### src/rtl/safety_island_pkg.sv
// Shared types and constants for the safety-island boot controller.
package safety_island_pkg;

    typedef enum logic [1:0] {
        Jtag      = 2'b00,
        Preloaded = 2'b01
    } bootmode_e;

    typedef enum logic [2:0] {
        Hold        = 3'd0,
        WaitJtag    = 3'd1,
        WaitPreload = 3'd2,
        Release     = 3'd3,
        Running     = 3'd4,
        Error       = 3'd5
    } boot_state_e;

    localparam logic [31:0] BootROMAddrOffset      = 32'h0000_1000;
    localparam logic [31:0] PreloadBootAddrDefault = BootROMAddrOffset + 32'h0000_0080;

endpackage

### src/rtl/safety_island_boot_ctrl.sv
// Safety-island core start-up sequencer: reset hold, bootmode latch, boot
// condition wait and fetch release with a sticky error path.
module safety_island_boot_ctrl
    import safety_island_pkg::*;
#(
    parameter int unsigned ResetHoldCycles = 16,
    parameter logic [31:0] PreloadTimeout  = 32'h0010_0000,
    parameter logic [31:0] PreloadBootAddr = PreloadBootAddrDefault,
    parameter int unsigned CntWidth        = 32
) (
    input  logic        clk_i,
    input  logic        rst_ni,
    input  logic [1:0]  bootmode_i,
    input  logic [31:0] boot_addr_i,
    input  logic        fetch_en_req_i,
    input  logic        preload_done_i,
    input  logic        soft_rst_req_i,
    output logic        core_rst_no,
    output logic        fetch_enable_o,
    output logic [31:0] boot_addr_o,
    output logic [2:0]  state_o,
    output logic        boot_err_o
);

    localparam logic [CntWidth-1:0] HoldLast    = CntWidth'(ResetHoldCycles - 32'd1);
    localparam logic [CntWidth-1:0] TimeoutLast = CntWidth'(PreloadTimeout - 32'd1);
    localparam logic [CntWidth-1:0] CntOne      = CntWidth'(1);
    localparam logic [CntWidth-1:0] CntMax      = {CntWidth{1'b1}};
    localparam bit                  TimeoutEn   = (PreloadTimeout != 32'd0);

    boot_state_e         state_q, state_d;
    logic [CntWidth-1:0] cnt_q, cnt_d, cnt_inc;
    logic [31:0]         addr_q, addr_d;
    logic                err_q, err_d;
    logic                core_rst_n_q, core_rst_n_d;
    logic                fetch_q, fetch_d;

    // Saturating increment: a stuck counter never wraps back into a false match.
    assign cnt_inc = (cnt_q == CntMax) ? cnt_q : cnt_q + CntOne;

    always_comb begin
        state_d = state_q;
        cnt_d   = cnt_q;
        addr_d  = addr_q;
        err_d   = err_q;

        if (soft_rst_req_i && (state_q != Hold)) begin
            state_d = Hold;
            cnt_d   = '0;
            err_d   = 1'b0;
        end else begin
            case (state_q)
                Hold: begin
                    if (cnt_q == HoldLast) begin
                        cnt_d = '0;
                        case (bootmode_e'(bootmode_i))
                            Jtag:      state_d = WaitJtag;
                            Preloaded: state_d = WaitPreload;
                            default: begin
                                state_d = Error;
                                err_d   = 1'b1;
                            end
                        endcase
                    end else begin
                        cnt_d = cnt_inc;
                    end
                end
                WaitJtag: begin
                    if (fetch_en_req_i) begin
                        addr_d  = boot_addr_i;
                        state_d = Release;
                    end
                end
                WaitPreload: begin
                    cnt_d = cnt_inc;
                    // Completion on the timeout cycle still boots.
                    if (preload_done_i) begin
                        addr_d  = PreloadBootAddr;
                        state_d = Release;
                        cnt_d   = '0;
                    end else if (TimeoutEn && (cnt_q == TimeoutLast)) begin
                        state_d = Error;
                        err_d   = 1'b1;
                        cnt_d   = '0;
                    end
                end
                Release:  state_d = Running;
                Running:  state_d = Running;
                Error:    state_d = Error;
                default:  state_d = Hold;
            endcase
        end
    end

    // Outputs decoded from the next state so every output is a flop.
    always_comb begin
        core_rst_n_d = 1'b0;
        fetch_d      = 1'b0;
        case (state_d)
            WaitJtag, WaitPreload, Release: core_rst_n_d = 1'b1;
            Running: begin
                core_rst_n_d = 1'b1;
                fetch_d      = 1'b1;
            end
            default: ;
        endcase
    end

    always_ff @(posedge clk_i or negedge rst_ni) begin
        if (!rst_ni) begin
            state_q      <= Hold;
            cnt_q        <= '0;
            addr_q       <= '0;
            err_q        <= 1'b0;
            core_rst_n_q <= 1'b0;
            fetch_q      <= 1'b0;
        end else begin
            state_q      <= state_d;
            cnt_q        <= cnt_d;
            addr_q       <= addr_d;
            err_q        <= err_d;
            core_rst_n_q <= core_rst_n_d;
            fetch_q      <= fetch_d;
        end
    end

    assign core_rst_no    = core_rst_n_q;
    assign fetch_enable_o = fetch_q;
    assign boot_addr_o    = addr_q;
    assign state_o        = state_q;
    assign boot_err_o     = err_q;

`ifndef SYNTHESIS
    fetch_needs_core_out_of_reset: assert property (
        @(posedge clk_i) disable iff (!rst_ni) fetch_enable_o |-> core_rst_no);
    boot_addr_stable_while_fetching: assert property (
        @(posedge clk_i) disable iff (!rst_ni) fetch_enable_o |-> $stable(boot_addr_o));
`endif

endmodule

### config.mk
export PLATFORM = asap7
export DESIGN_NAME = safety_island_boot_ctrl
export DESIGN_NICKNAME = d
export VERILOG_FILES = /design/src/rtl/safety_island_pkg.sv /design/src/rtl/safety_island_boot_ctrl.sv
export SDC_FILE = /design/constraint.sdc
export NUM_CORES = 1
export LEC_CHECK = 0
export ABC_AREA = 1
export BUFFER_PORTS_ARGS = -buffer_cell BUFx3_ASAP7_75t_R
export CAP_MARGIN = 20
export CORE_ASPECT_RATIO = 1.25
export CORE_UTILIZATION = 45
export CORNER = TC
export CTS_CLUSTER_DIAMETER = 25
export CTS_CLUSTER_SIZE = 25
export DETAILED_ROUTE_END_ITERATION = 6
export PLACE_DENSITY = 0.8
export SLEW_MARGIN = 15
export SYNTH_ARGS = -nofsm -noshare
export SYNTH_HDL_FRONTEND = slang
export SYNTH_SLANG_ARGS = --single-unit
### constraint.sdc
# times in ps, capacitances in fF
create_clock -name clk_i -period 350 [get_ports clk_i]
set_input_delay 35 -clock clk_i [delete_from_list [all_inputs] [get_ports clk_i]]
set_output_delay 35 -clock clk_i [all_outputs]
set_load 5 [all_outputs]
* Word level (Yosys, flattened, before mapping) *
Index checks and enable logic that the tools add are counted.

storage, ports and cells
  flip-flop bits (word level) = 70
  input bits = 39
  logic and storage cells = 62
  output and inout port bits = 38

operators by class
  $add $sub $neg = 1
  reduce and logical (&&, ||, !) cells = 11
  multiplexer cells = 24
  equality and inequality tests = 19
  bitwise gates (word level) = 1

operators with widths
  operator                                                           count
  32-bit 2-to-1 mux                                                  7
  32-bit one-hot mux with 2 select lines                             2
  32-bit by 1-bit adder with 32-bit output, second input constant    1
  32-bit by 20-bit == test with 1-bit output, second input constant  1
  32-bit == test, second input constant                              1
  32-bit by 4-bit == test with 1-bit output, second input constant   1
  3-bit 2-to-1 mux                                                   5
  3-bit one-hot mux with 5 select lines                              1
  3-bit by 2-bit == test with 1-bit output, second input constant    4
  3-bit != test, second input constant                               4
  3-bit == test, second input constant                               3
  1-bit 2-to-1 mux                                                   7
  3-bit by 1-bit == test with 1-bit output, second input constant    2
  3-bit one-hot mux with 2 select lines                              1
  3-bit nonzero test                                                 2
  5-bit AND reduction                                                1
  2-bit != test, second input constant                               2
  4-bit AND reduction                                                1
  2-bit OR reduction                                                 2
  4-bit OR reduction                                                 1
  3-bit zero test                                                    1
  2-bit by 1-bit == test with 1-bit output, second input constant    1
  2-bit zero test                                                    1
  1-bit one-hot mux with 2 select lines                              1
  other kinds (3)                                                    3

* Longest topological paths before layout *
Gate-level depths: netlist of run 1.

  word-level depth = 8
  gate-level depth with buffers = 12
  depth with buffers taken out = 11

* Worst setup path before layout of run 1 *
Ideal clock, no wire load.

  path type = register -> register
  start point = register cnt_q[10] (netlist name)
  end point = register addr_q[10] (netlist: boot_addr_o[10])
  stages on the path, launching flop included = 12
  required time = 325.8 ps
  data arrival time = 319.9 ps
  path buffers = 1
  path slack = 5.9 ps
  cells stage by stage = DFFASRHQNx1 > NOR2x1 > NAND2x1 > NOR2x2 > INVx2 > NOR2x1 > NAND2x1 > AOI21x1 > OAI21x1 > BUFx2 > OAI21x1 > OAI21x1

RTL lines
  element               RTL line                        source
  to (signal assigned)  safety_island_boot_ctrl.sv:120  addr_q <= addr_d;
  to (decl)             safety_island_boot_ctrl.sv:33   logic [31:0] addr_q, addr_d;

==> summary.txt, run 1 <==
Placed design
  • Global placement routability congestion: 0.536
  • DP Area: 78.4 um2
  • I/O Buffers: 76
  • Placement Setup Slack: -5.88 ps
  • Post-Place Cells: 749
  • Final HPWL DP: 966 um

STA
  • Worst setup margin: -2.30 ps
  • RSZ-0062 raised after global routing: yes
  • Final worst path period need: 352 ps
  • Rel. slew slack: 28.9%
  • Final period util: 101%
  • Slew Viols, Final: 0
  • Fmax: 2840 MHz
  • Final Hold Fails: 0
  • Final setup fails: 3
  • Slew @ Worst Pin: 228 ps
  • Final Skew: 4.35 ps

Synth
  • Synth Warn #: 1
  • Gate Count Post-Synth: 493
  • Post-synth top area cell: DFFASRHQNx1
  • Netlist Area Pre-Place: 64.5 um2
  • Unique masters post-synth: 27
  • Post-synthesis sequential area ratio: 41.2%
  • FF+latch count, synth: 70
  • Syn avg cell area: 0.131 um2
  • Top cells by area, synth: DFFASRHQNx1 41%, OAI21x1 15%, NAND2x1 12%
  • Share of the synthesized area in the top cell type: 41.2%

Routing
  • Drt drc: 0
  • Vias/cell: 5.92
  • Via Count: 4764
  • Routed WL: 1.28 mm
  • Routed Antenna Nets: 0
  • First DRT Iteration DRCs: 87
  • WL per Instance: 1.59 um
  • First-pass detailed-route iteration total: 2

Floorplanning
  • Starting Density: 45.8%
  • Core Box Area: 141 um2
  • Placement Rows: 49
  • Die Y: 15.4 um
  • Die width: 12.7 um
  • Die area: 195 um2
  • Boundary pin count: 77

Finish
  • Area grow syn2layout: 29.5%
  • Multi-input logic area: 32.8 um2
  • Storage cell area: 26.5 um2
  • Total Nets Final: 741
  • Finished Layout Cells: 805
  • Final instance area: 83.5 um2
  • Final Util: 59.3%
  • Filler cells: 697
  • Commonest non-fill, non-tap cell in the layout: BUFx3
  • Proportion of layout cells with a drive suffix above 1: 28.1%
  • Ant. Diodes: 0
  • Most frequent cells in the layout: 108 x BUFx3, 85 x OAI21x1, 83 x NAND2x1, 82 x INVx1

Job
  • Max cap viols: 0

Clock tree
  • H-tree Lvls: 3
  • CTS tree: built
  • TritonCTS Sinks: 70
  • Clk slew on worst S/H paths: 25 ps
  • Num CTS Buffers: 9
  • Clk buf depth: 2
  • CTS Root Cell: BUFx4
  • Worst skew pair latency: 64 ps

Global route
  • Overall global routing resource usage: 8.32%
  • First-pass GRT wire length: 2.13 mm
  • Vias in the first global route: 4638
  • Gr ovfl total: 0
  • Largest net degree at the start of global routing: 71

Worst setup path
  • Critical path cell sequence: NOR2x1, NAND2x1, NOR2x2, INVx2, NOR2x1, NAND2x1, AOI21x1, OAI21x1, BUFx10, OAI21x1, OAI21x1
  • Critical Path Fanout Max: 33
  • CP Capture Type: register
  • Critical Path Max Stage Delay: 74 ps
  • Delay-heaviest family, CP: simple AND/OR/NAND/NOR gates
  • CP arrival: 396 ps
  • Critical path depth: 11
  • Required time of the critical path: 394 ps
  • Worst path most repeated cell: OAI21x1
  • Worst R2R Path Depth: 11
  • Crit start category: register
  • Worst Path Buf+Inv: 2
  • Critical path class: reg2reg
  • Slowest CP cell: DFFASRHQNx1

Run status
  • Failing checks: negative setup slack
  • Status: finished, violations left

Power
  • Power Density: 12300 mW/mm2
  • Peak VDD IR: 6030 uV
  • P_leak: 63.7 nW

Min path
  • Type of the tightest min-delay check: in2reg
  • Worst Hold Depth: 4
## through the flow
step / hold WS [ps] / power (mW) / setup TNS, ps
after floorplan: 13.8 / 0.706 / 0
after global placement: 59.0 / 0.837 / 0
after detailed placement: 59.7 / 0.844 / -39.1
after CTS: 3.19 / 1.02 / 0
after global routing: 2.41 / 1.06 / -50.3
final: 4.53 / 1.02 / -3.21
## worst min-delay path, delay by kind of cell
family / cells / cell delay, ps
AOI/OAI and AO/OA: 3 / 34
buffers and inverters: 1 / 14
## state kept, by name, indices dropped and copies added (netlist names)
| name | count |
|---|---|
| cnt_q | 32 |
| fetch_enable_o | 1 |
| core_rst_no | 1 |
| boot_addr_o | 32 |
| boot_err_o | 1 |
| state_o | 3 |
## worst paths after layout
check / end / start / slack, ps
worst max-delay path: boot_addr_o[10] / cnt_q[15] / -2
worst min-delay path: boot_err_o / preload_done_i / 5
worst max register to register: boot_addr_o[10] / cnt_q[15] / -2
worst min register to register: boot_err_o / boot_err_o / 61
max in group asynchronous: cnt_q[6] / rst_ni / 295
min in group asynchronous: boot_addr_o[31] / rst_ni / 6
## power by group
part | total, mW | internal (mW) | switching [mW]
registers | 0.281 | 0.256 | 0.0248
clock network | 0.172 | 0.0779 | 0.0938
logic | 0.571 | 0.198 | 0.372
total | 1.02 | 0.532 | 0.491
## final cells by class
cell class | count | share of cell area, %
clock buffer | 11 | 1.59
inverter | 86 | 4.61
tie | 70 | 3.67
timing repair buffer | 146 | 15.1
tap | 98 | 3.42
sequential | 70 | 31.8
multi-input combinational | 319 | 39.2
clock inverter | 5 | 0.576
## kinds of logic after synthesis
family | after synthesis | share of synthesized area (%)
buffers and inverters | 103 | 8.23
flip-flops | 70 | 41.2
AND/OR/NAND/NOR | 203 | 29.4
AO/OA/AOI/OAI | 110 | 19.6
XOR/XNOR | 6 | 1.49
other | 1 | 0.0678
## routing by layer
metal	wire length, um	GRT usage [%]
M7	0	0
M6	0	0
M5	37	2.25
M4	100	1.94
M3	672	18.1
M2	466	18.0
## synth_stat cells
cell type	count
AND2x2	16
AND3x1	28
AND4x1	2
AO21x1	7
AOI211x1	1
AOI21x1	15
BUFx2	13
BUFx3	1
BUFx6f	3
DFFASRHQNx1	70
INVx1	83
INVx2	2
INVx4	1
NAND2x1	85
NAND2x2	2
NAND3x1	6
NOR2x1	49
NOR2x2	3
NOR3x1	6
OA21x2	2
OAI21x1	85
OR2x2	1
OR3x1	4
OR4x1	1
TIEHIx1	1
XNOR2x2	2
XOR2x2	4
## what timing repair did
action / 4_1_cts / 5_1_grt
setup buffers: 2 / 5
gates resized for setup: 1 / 6
endpoints found under the hold margin: 33 / 0
hold buffers: 33 / 0
endpoints found under the setup margin: 13 / 40
pin swaps: 0 / 7
(Power assumes the default switching activity.)
==> inputs of run 2 (changes only) <==
--- a/config.mk
+++ b/config.mk
@@ -9,12 +9,12 @@
 export BUFFER_PORTS_ARGS = -buffer_cell BUFx3_ASAP7_75t_R
 export CAP_MARGIN = 20
 export CORE_ASPECT_RATIO = 1.25
-export CORE_UTILIZATION = 45
+export CORE_UTILIZATION = 50
 export CORNER = TC
 export CTS_CLUSTER_DIAMETER = 25
 export CTS_CLUSTER_SIZE = 25
 export DETAILED_ROUTE_END_ITERATION = 6
-export PLACE_DENSITY = 0.8
+export PLACE_DENSITY = 0.86
 export SLEW_MARGIN = 15
 export SYNTH_ARGS = -nofsm -noshare
 export SYNTH_HDL_FRONTEND = slang
==> run 2 against run 1 <==
The flow now finishes without violations. Sequential share of layout area is 0.20 points higher. Total power fell by 1.5%. Combinational power is essentially flat. Global-route usage rose by 0.87 points. Critical endpoint is now boot_addr_o[8]. Largest power group unchanged.
==> summary.txt, run 2 (synthesis gave the netlist of run 1 again) <==
Run status
  • Status: finished, final reports clean

Floorplanning
  • Starting Density: 51.4% (+5.6 points)
  • Die area: 179 um2 (-8.6%)
  • Die width: 12.2 um (-4.3%)
  • Core Box Area: 125 um2 (-11%)
  • Placement Rows: 46 (-6.1%)
  • Die Y: 14.7 um (-4.5%)
  • Boundary pin count: 77 (unchanged)

STA
  • Final Skew: 4.68 ps (+0.335 ps)
  • Fmax: 2930 MHz (+3.1%)
  • Final Hold Fails: 0 (unchanged)
  • Final Hold Slack: 5.16 ps (+0.632 ps)
  • Rel. slew slack: 31.5% (+2.7 points)
  • Slew Viols, Final: 0 (unchanged)
  • Final worst path period need: 342 ps (-10.7 ps)
  • Slew @ Worst Pin: 219 ps (-8.54 ps)
  • Final setup fails: 0 (-3)
  • RSZ-0062 raised after global routing: yes
  • Final period util: 97.6% (-3.1 points)

Worst setup path
  • Slowest CP cell: DFFASRHQNx1
  • Required time of the critical path: 395 ps (about the same)
  • Critical Path Max Stage Delay: 78 ps (+4 ps)
  • Critical path class: reg2reg
  • Delay-heaviest family, CP: simple AND/OR/NAND/NOR gates
  • CP arrival: 386 ps (-10 ps)
  • Worst setup startpoint: cnt_q[24]
  • CP Capture Type: register
  • Critical Path Fanout Max: 17 (-48%)
  • Reg-to-Reg Start: cnt_q[24]
  • Register-to-register setup slack: 8 ps (+11 ps)
  • Crit start category: register
  • Worst path most repeated cell: OAI21x1
  • Worst Path Buf+Inv: 2 (unchanged)
  • Critical path cell sequence: NAND2x1, NOR2x1, NAND2x2, INVx1, NAND3x1, OAI21x1, OAI21x1, BUFx10, OAI21x1, OAI21x1

Job
  • Max cap viols: 0 (unchanged)

Clock tree
  • Worst skew pair latency: 64 ps (about the same)
  • Clk buf depth: 2 (unchanged)
  • Clk slew on worst S/H paths: 24 ps (about the same)
  • TritonCTS Sinks: 70 (unchanged)
  • CTS Root Cell: BUFx4
  • CTS tree: built
  • H-tree Lvls: 3 (unchanged)
  • Num CTS Buffers: 9 (unchanged)

Finish
  • Most frequent cells in the layout: 107 x BUFx3, 85 x OAI21x1, 84 x NAND2x1, 82 x INVx1
  • Ant. Diodes: 0 (unchanged)
  • Total Nets Final: 740 (-0.13%)
  • Final instance area: 83.0 um2 (-0.61%)
  • Proportion of layout cells with a drive suffix above 1: 27.8% (-0.39 points)
  • Commonest non-fill, non-tap cell in the layout: BUFx3
  • Area grow syn2layout: 28.7%
  • Final Util: 66.2% (+6.8 points)
  • Finished Layout Cells: 798 (-0.87%)

Global route
  • GRT M2 Usage: 19.7% (+1.8 points)
  • M3 GRT Util: 19.9% (+1.8 points)
  • GR M4 Demand/Resource: 2.18% (+0.24 points)
  • Gr ovfl total: 0 (unchanged)
  • Largest net degree at the start of global routing: 71 (unchanged)
  • Overall global routing resource usage: 9.19% (+0.87 points)
  • Vias in the first global route: 4602 (-0.78%)
  • Gr busiest metal: M3
  • First-pass GRT wire length: 2.13 mm (about the same)

Power
  • Int Pwr: 0.523 mW (-1.8%)
  • Clock network power share: 15.4% (-1.4 points)
  • Seq pwr share: 27.8% (+0.4 points)
  • Power Density: 12100 mW/mm2 (-0.86%)
  • Total Power: 1.01 mW (-1.5%)
  • Peak VDD IR: 5370 uV (-11%)
  • P_leak: 63.3 nW (-0.64%)
  • Net Sw Frac: 48.2% (+0.16 points)
  • Combinational Power Share: 56.8% (+1.0 points)
  • Switching pwr: 0.485 mW (-1.1%)

Routing
  • First-pass detailed-route iteration total: 2 (unchanged)
  • Vias/cell: 5.96 (+0.77%)
  • WL per Instance: 1.62 um (+1.9%)
  • Via Count: 4759 (-0.10%)
  • Drt drc: 0 (unchanged)
  • Routed Antenna Nets: 0 (unchanged)
  • First DRT Iteration DRCs: 92 (+5.7%)
  • Routed WL: 1.29 mm (+1.0%)

Placed design
  • Global placement routability congestion: 0.555 (+3.5%)
  • DP Area: 78.1 um2 (-0.37%)
  • Final HPWL DP: 980 um (+1.5%)
  • Post-Place Cells: 741 (-1.1%)
  • I/O Buffers: 76 (unchanged)

Min path
  • Type of the tightest min-delay check: in2async
run 2: area by class of cell:
class                      count  area, um2
clock buffer                  11       1.20
clock inverter                 5      0.394
inverter                      86       3.85
timing repair buffer         145       12.6
multi-input combinational    319       32.6
fill                         600       42.4
tie                           70       3.06
sequential                    70       26.5
tap                           92       2.68
run 2: routing by layer:
layer  vias up  wire length [um]
M7           -                 0
M6           0                 0
M5           0                39
M4          39               112
M3         261               693
M2        2574               444
M1        1885                 -
run 2: stage by stage:
stage	TNS, ps	worst slack (ps)
3_5_place_dp	0	1.06
5_1_grt	-4.00	-1.11
3_3_place_gp	0	8.20
6_report	0	8.39
2_1_floorplan	0	5.88
4_1_cts	0	2.37
run 2: power groups by stage:
stage	Clock [mW]	Combinational (mW)	Sequential, mW
after floorplan	0	0.420	0.286
after global placement	0	0.554	0.285
after detailed placement	0	0.561	0.286
after CTS	0.156	0.568	0.281
after global routing	0.165	0.599	0.284
final	0.155	0.573	0.281
run 2: path summary, 6_finish.rpt:
check,end,cells after the start
min in group clk_i,state_o[1],3
hold / removal,boot_addr_o[18],1
hold reg to reg,boot_err_o,1
setup / recovery,boot_addr_o[8],10
setup reg to reg,boot_addr_o[8],10
max in group asynchronous,cnt_q[10],1
run 2: repair_timing:
action | in CTS | in global routing
setup buffers | 0 | 7
hold buffers | 33 | 0
pin swaps | 0 | 2
endpoints found under the setup margin | 1 | 37
resized for setup | 1 | 6
gates cloned | 0 | 1
hold endpoints to repair | 33 | 0
==> inputs of run 3 (changes only) <==
--- a/config.mk
+++ b/config.mk
@@ -14,7 +14,8 @@
 export CTS_CLUSTER_DIAMETER = 25
 export CTS_CLUSTER_SIZE = 25
 export DETAILED_ROUTE_END_ITERATION = 6
-export PLACE_DENSITY = 0.86
+export PLACE_DENSITY = 0.83
+export RECOVER_POWER = 100
 export SLEW_MARGIN = 15
 export SYNTH_ARGS = -nofsm -noshare
 export SYNTH_HDL_FRONTEND = slang
==> constraint.sdc (replaced) <==
# times in ps, capacitances in fF
create_clock -name clk_i -period 315 [get_ports clk_i]
set_input_delay 31.5 -clock clk_i [delete_from_list [all_inputs] [get_ports clk_i]]
set_output_delay 31.5 -clock clk_i [all_outputs]
set_load 5 [all_outputs]
==> run 3 against run 2 <==
The flow now finishes with violations (max-slew violations, negative setup slack). Critical path depth up 2. Worst setup slack worse by 31 ps. Sequential power up 10%. Sequential share of layout area fell by 3.5 points. Count of clock-buffer cells in the layout shrank 1. Routed wire length rose by 18%. Via count is 11% higher. Flip-flop and latch count did not move. Total power is 23% higher. Largest cell class unchanged.
==> summary.txt, run 3 (synthesis gave the netlist of run 1 again) <==
Run status
  • Status: finished, violations left
  • Failing checks: max-slew violations, negative setup slack

Job
  • Max cap viols: 0 (unchanged)

STA
  • Slew Viols, Final: 63 (+63)
  • Worst setup margin: -22.4 ps (-30.8 ps)
  • Final Hold Fails: 0 (unchanged)
  • Final worst path period need: 337 ps (-4.17 ps)
  • Slew @ Worst Pin: 334 ps (+115 ps)
  • Final Skew: 5.19 ps (+0.512 ps)
  • Fmax: 2960 MHz (+1.2%)
  • Final Hold Slack: 1.98 ps (-3.18 ps)
  • RSZ-0062 raised after global routing: yes
  • Final setup fails: 60 (+60)
  • Final period util: 107% (+9.5 points)
  • Rel. slew slack: -4.36% (-36 points)

Worst setup path
  • Critical Path Max Stage Delay: 74 ps (-4 ps)
  • Critical path class: reg2reg
  • Critical path cell sequence: BUFx3, NAND2x1, NOR2x1, NAND2x1, NOR2x1, NAND3x1, BUFx3, OAI21x1, NOR2x2, BUFx24, OAI21x1, OAI21x1
  • Slowest CP cell: DFFASRHQNx1
  • CP Capture Type: register
  • CP arrival: 382 ps (-4 ps)
  • Worst path most repeated cell: OAI21x1
  • Crit start category: register
  • Required time of the critical path: 360 ps (-35 ps)
  • Critical Path Fanout Max: 16 (-1)

Global route
  • First-pass GRT wire length: 2.36 mm (+11%)
  • GR M4 Demand/Resource: 2.34% (+0.16 points)
  • Largest net degree at the start of global routing: 71 (unchanged)
  • Gr busiest metal: M3
  • Gr ovfl total: 0 (unchanged)
  • M3 GRT Util: 23.6% (+3.7 points)
  • Overall global routing resource usage: 10.2% (+0.96 points)
  • Vias in the first global route: 5118 (+11%)
  • GRT M2 Usage: 20.5% (+0.81 points)

Clock tree
  • H-tree Lvls: 3 (unchanged)
  • CTS Root Cell: BUFx4
  • Clk slew on worst S/H paths: 27 ps (+3 ps)
  • Worst skew pair latency: 65 ps (about the same)
  • TritonCTS Sinks: 70 (unchanged)
  • Clk buf depth: 2 (unchanged)
  • CTS tree: built
  • Num CTS Buffers: 9 (unchanged)

Floorplanning
  • Die area: 179 um2 (unchanged)
  • Placement Rows: 46 (unchanged)
  • Core Box Area: 125 um2 (unchanged)
  • Boundary pin count: 77 (unchanged)
  • Die Y: 14.7 um (unchanged)
  • Die width: 12.2 um (unchanged)
  • Starting Density: 51.4% (unchanged)

Routing
  • Vias/cell: 5.95 (-0.17%)
  • WL per Instance: 1.72 um (+6.4%)
  • M3 wire length: 876 um (+26%)
  • Drt drc: 0 (unchanged)
  • First DRT Iteration DRCs: 82 (-11%)
  • First-pass detailed-route iteration total: 3 (+1)
  • Routed Antenna Nets: 0 (unchanged)
  • DR WL M4: 122 um (+8.9%)
  • M2 Routed Length: 489 um (+10%)
  • Via Count: 5281 (+11%)
  • Routed WL: 1.53 mm (+18%)

Placed design
  • I/O Buffers: 76 (unchanged)
  • DP Area: 83.8 um2 (+7.3%)
  • Global placement routability congestion: 0.564 (+1.7%)
  • Final HPWL DP: 1.05 mm (+7.0%)

Power
  • Peak VDD IR: 7320 uV (+36%)
  • Power Density: 13400 mW/mm2 (+10%)
  • P_leak: 83.8 nW (+32%)
  • Total Power: 1.24 mW (+23%)

Finish
  • Total Nets Final: 829 (+12%)
  • Most frequent cells in the layout: 141 x BUFx3, 85 x OAI21x1, 80 x INVx1, 78 x NAND2x1, 72 x BUFx2
  • Proportion of layout cells with a drive suffix above 1: 37.9% (+10 points)
  • Final instance area: 93.1 um2 (+12%)
  • Commonest non-fill, non-tap cell in the layout: BUFx3
  • Ant. Diodes: 0 (unchanged)
  • Area grow syn2layout: 44.4%
  • Filler cells: 506 (-16%)
  • Multi-input logic area: 33.5 um2 (+2.7%)
  • Storage cell area: 26.5 um2 (unchanged)

Min path
  • Type of the tightest min-delay check: in2reg
[run 3: final cells by class]
type	count	area share, %
multi-input combinational	319	36.0
clock buffer	10	1.17
inverter	86	4.20
tap	92	2.88
clock inverter	6	0.595
timing repair buffer	234	23.4
sequential	70	28.5
tie	70	3.29
[run 3: worst paths after layout]
kind,start,end,slack [ps],cells past startpoint
max in group asynchronous,rst_ni,cnt_q[1],204,2
min in group asynchronous,rst_ni,boot_addr_o[18],37,2
worst min register to register,boot_err_o,boot_err_o,58,1
worst max-delay path,cnt_q[9],boot_addr_o[3],-22,12
worst max register to register,cnt_q[9],boot_addr_o[3],-22,12
worst min-delay path,boot_addr_i[11],boot_addr_o[11],2,4
[run 3: critical path: cells and delay by family, from the launching register on]
family	cells	cell delay, ps
AO/OA/AOI/OAI	3	41
flip-flops	1	74
AND/OR/NAND/NOR	6	109
buffers and inverters	3	85
[run 3: where the power goes]
| group | switching [mW] | total [mW] | leakage [nW] | internal, mW |
|---|---|---|---|---|
| sequential | 0.0251 | 0.309 | 10.7 | 0.284 |
| clock | 0.104 | 0.176 | 1.98 | 0.0720 |
| combinational | 0.455 | 0.758 | 71.1 | 0.303 |
[run 3: repair_timing]
item | 4_1_cts | 5_1_grt
endpoints found under the setup margin | 56 | 64
setup buffers | 12 | 10
resized for setup | 23 | 24
cloned | 5 | 3
hold endpoints to repair | 33 | 8
hold buffers | 36 | 8
pin swaps | 22 | 33
[run 3: through the flow]
step | setup TNS (ps) | util, % | worst slack, ps | instances
4_1_cts | -431 | 72.2 | -13.0 | 868
2_1_floorplan | -724 | - | -19.5 | 562
3_5_place_dp | -484 | 66.8 | -14.9 | 799
5_1_grt | -1357 | 74.2 | -31.7 | 887
3_3_place_gp | -245 | 66.8 | -8.44 | 799
6_report | -753 | 74.2 | -22.4 | 887
[run 3: per-layer routing]
| metal | part of all wire (%) | up-vias |
|---|---|---|
| M4 | 8.0 | 44 |
| M7 | 0 | - |
| M1 | - | 2063 |
| M3 | 57 | 307 |
| M6 | 0 | 0 |
| M5 | 2.4 | 0 |
| M2 | 32 | 2867 |
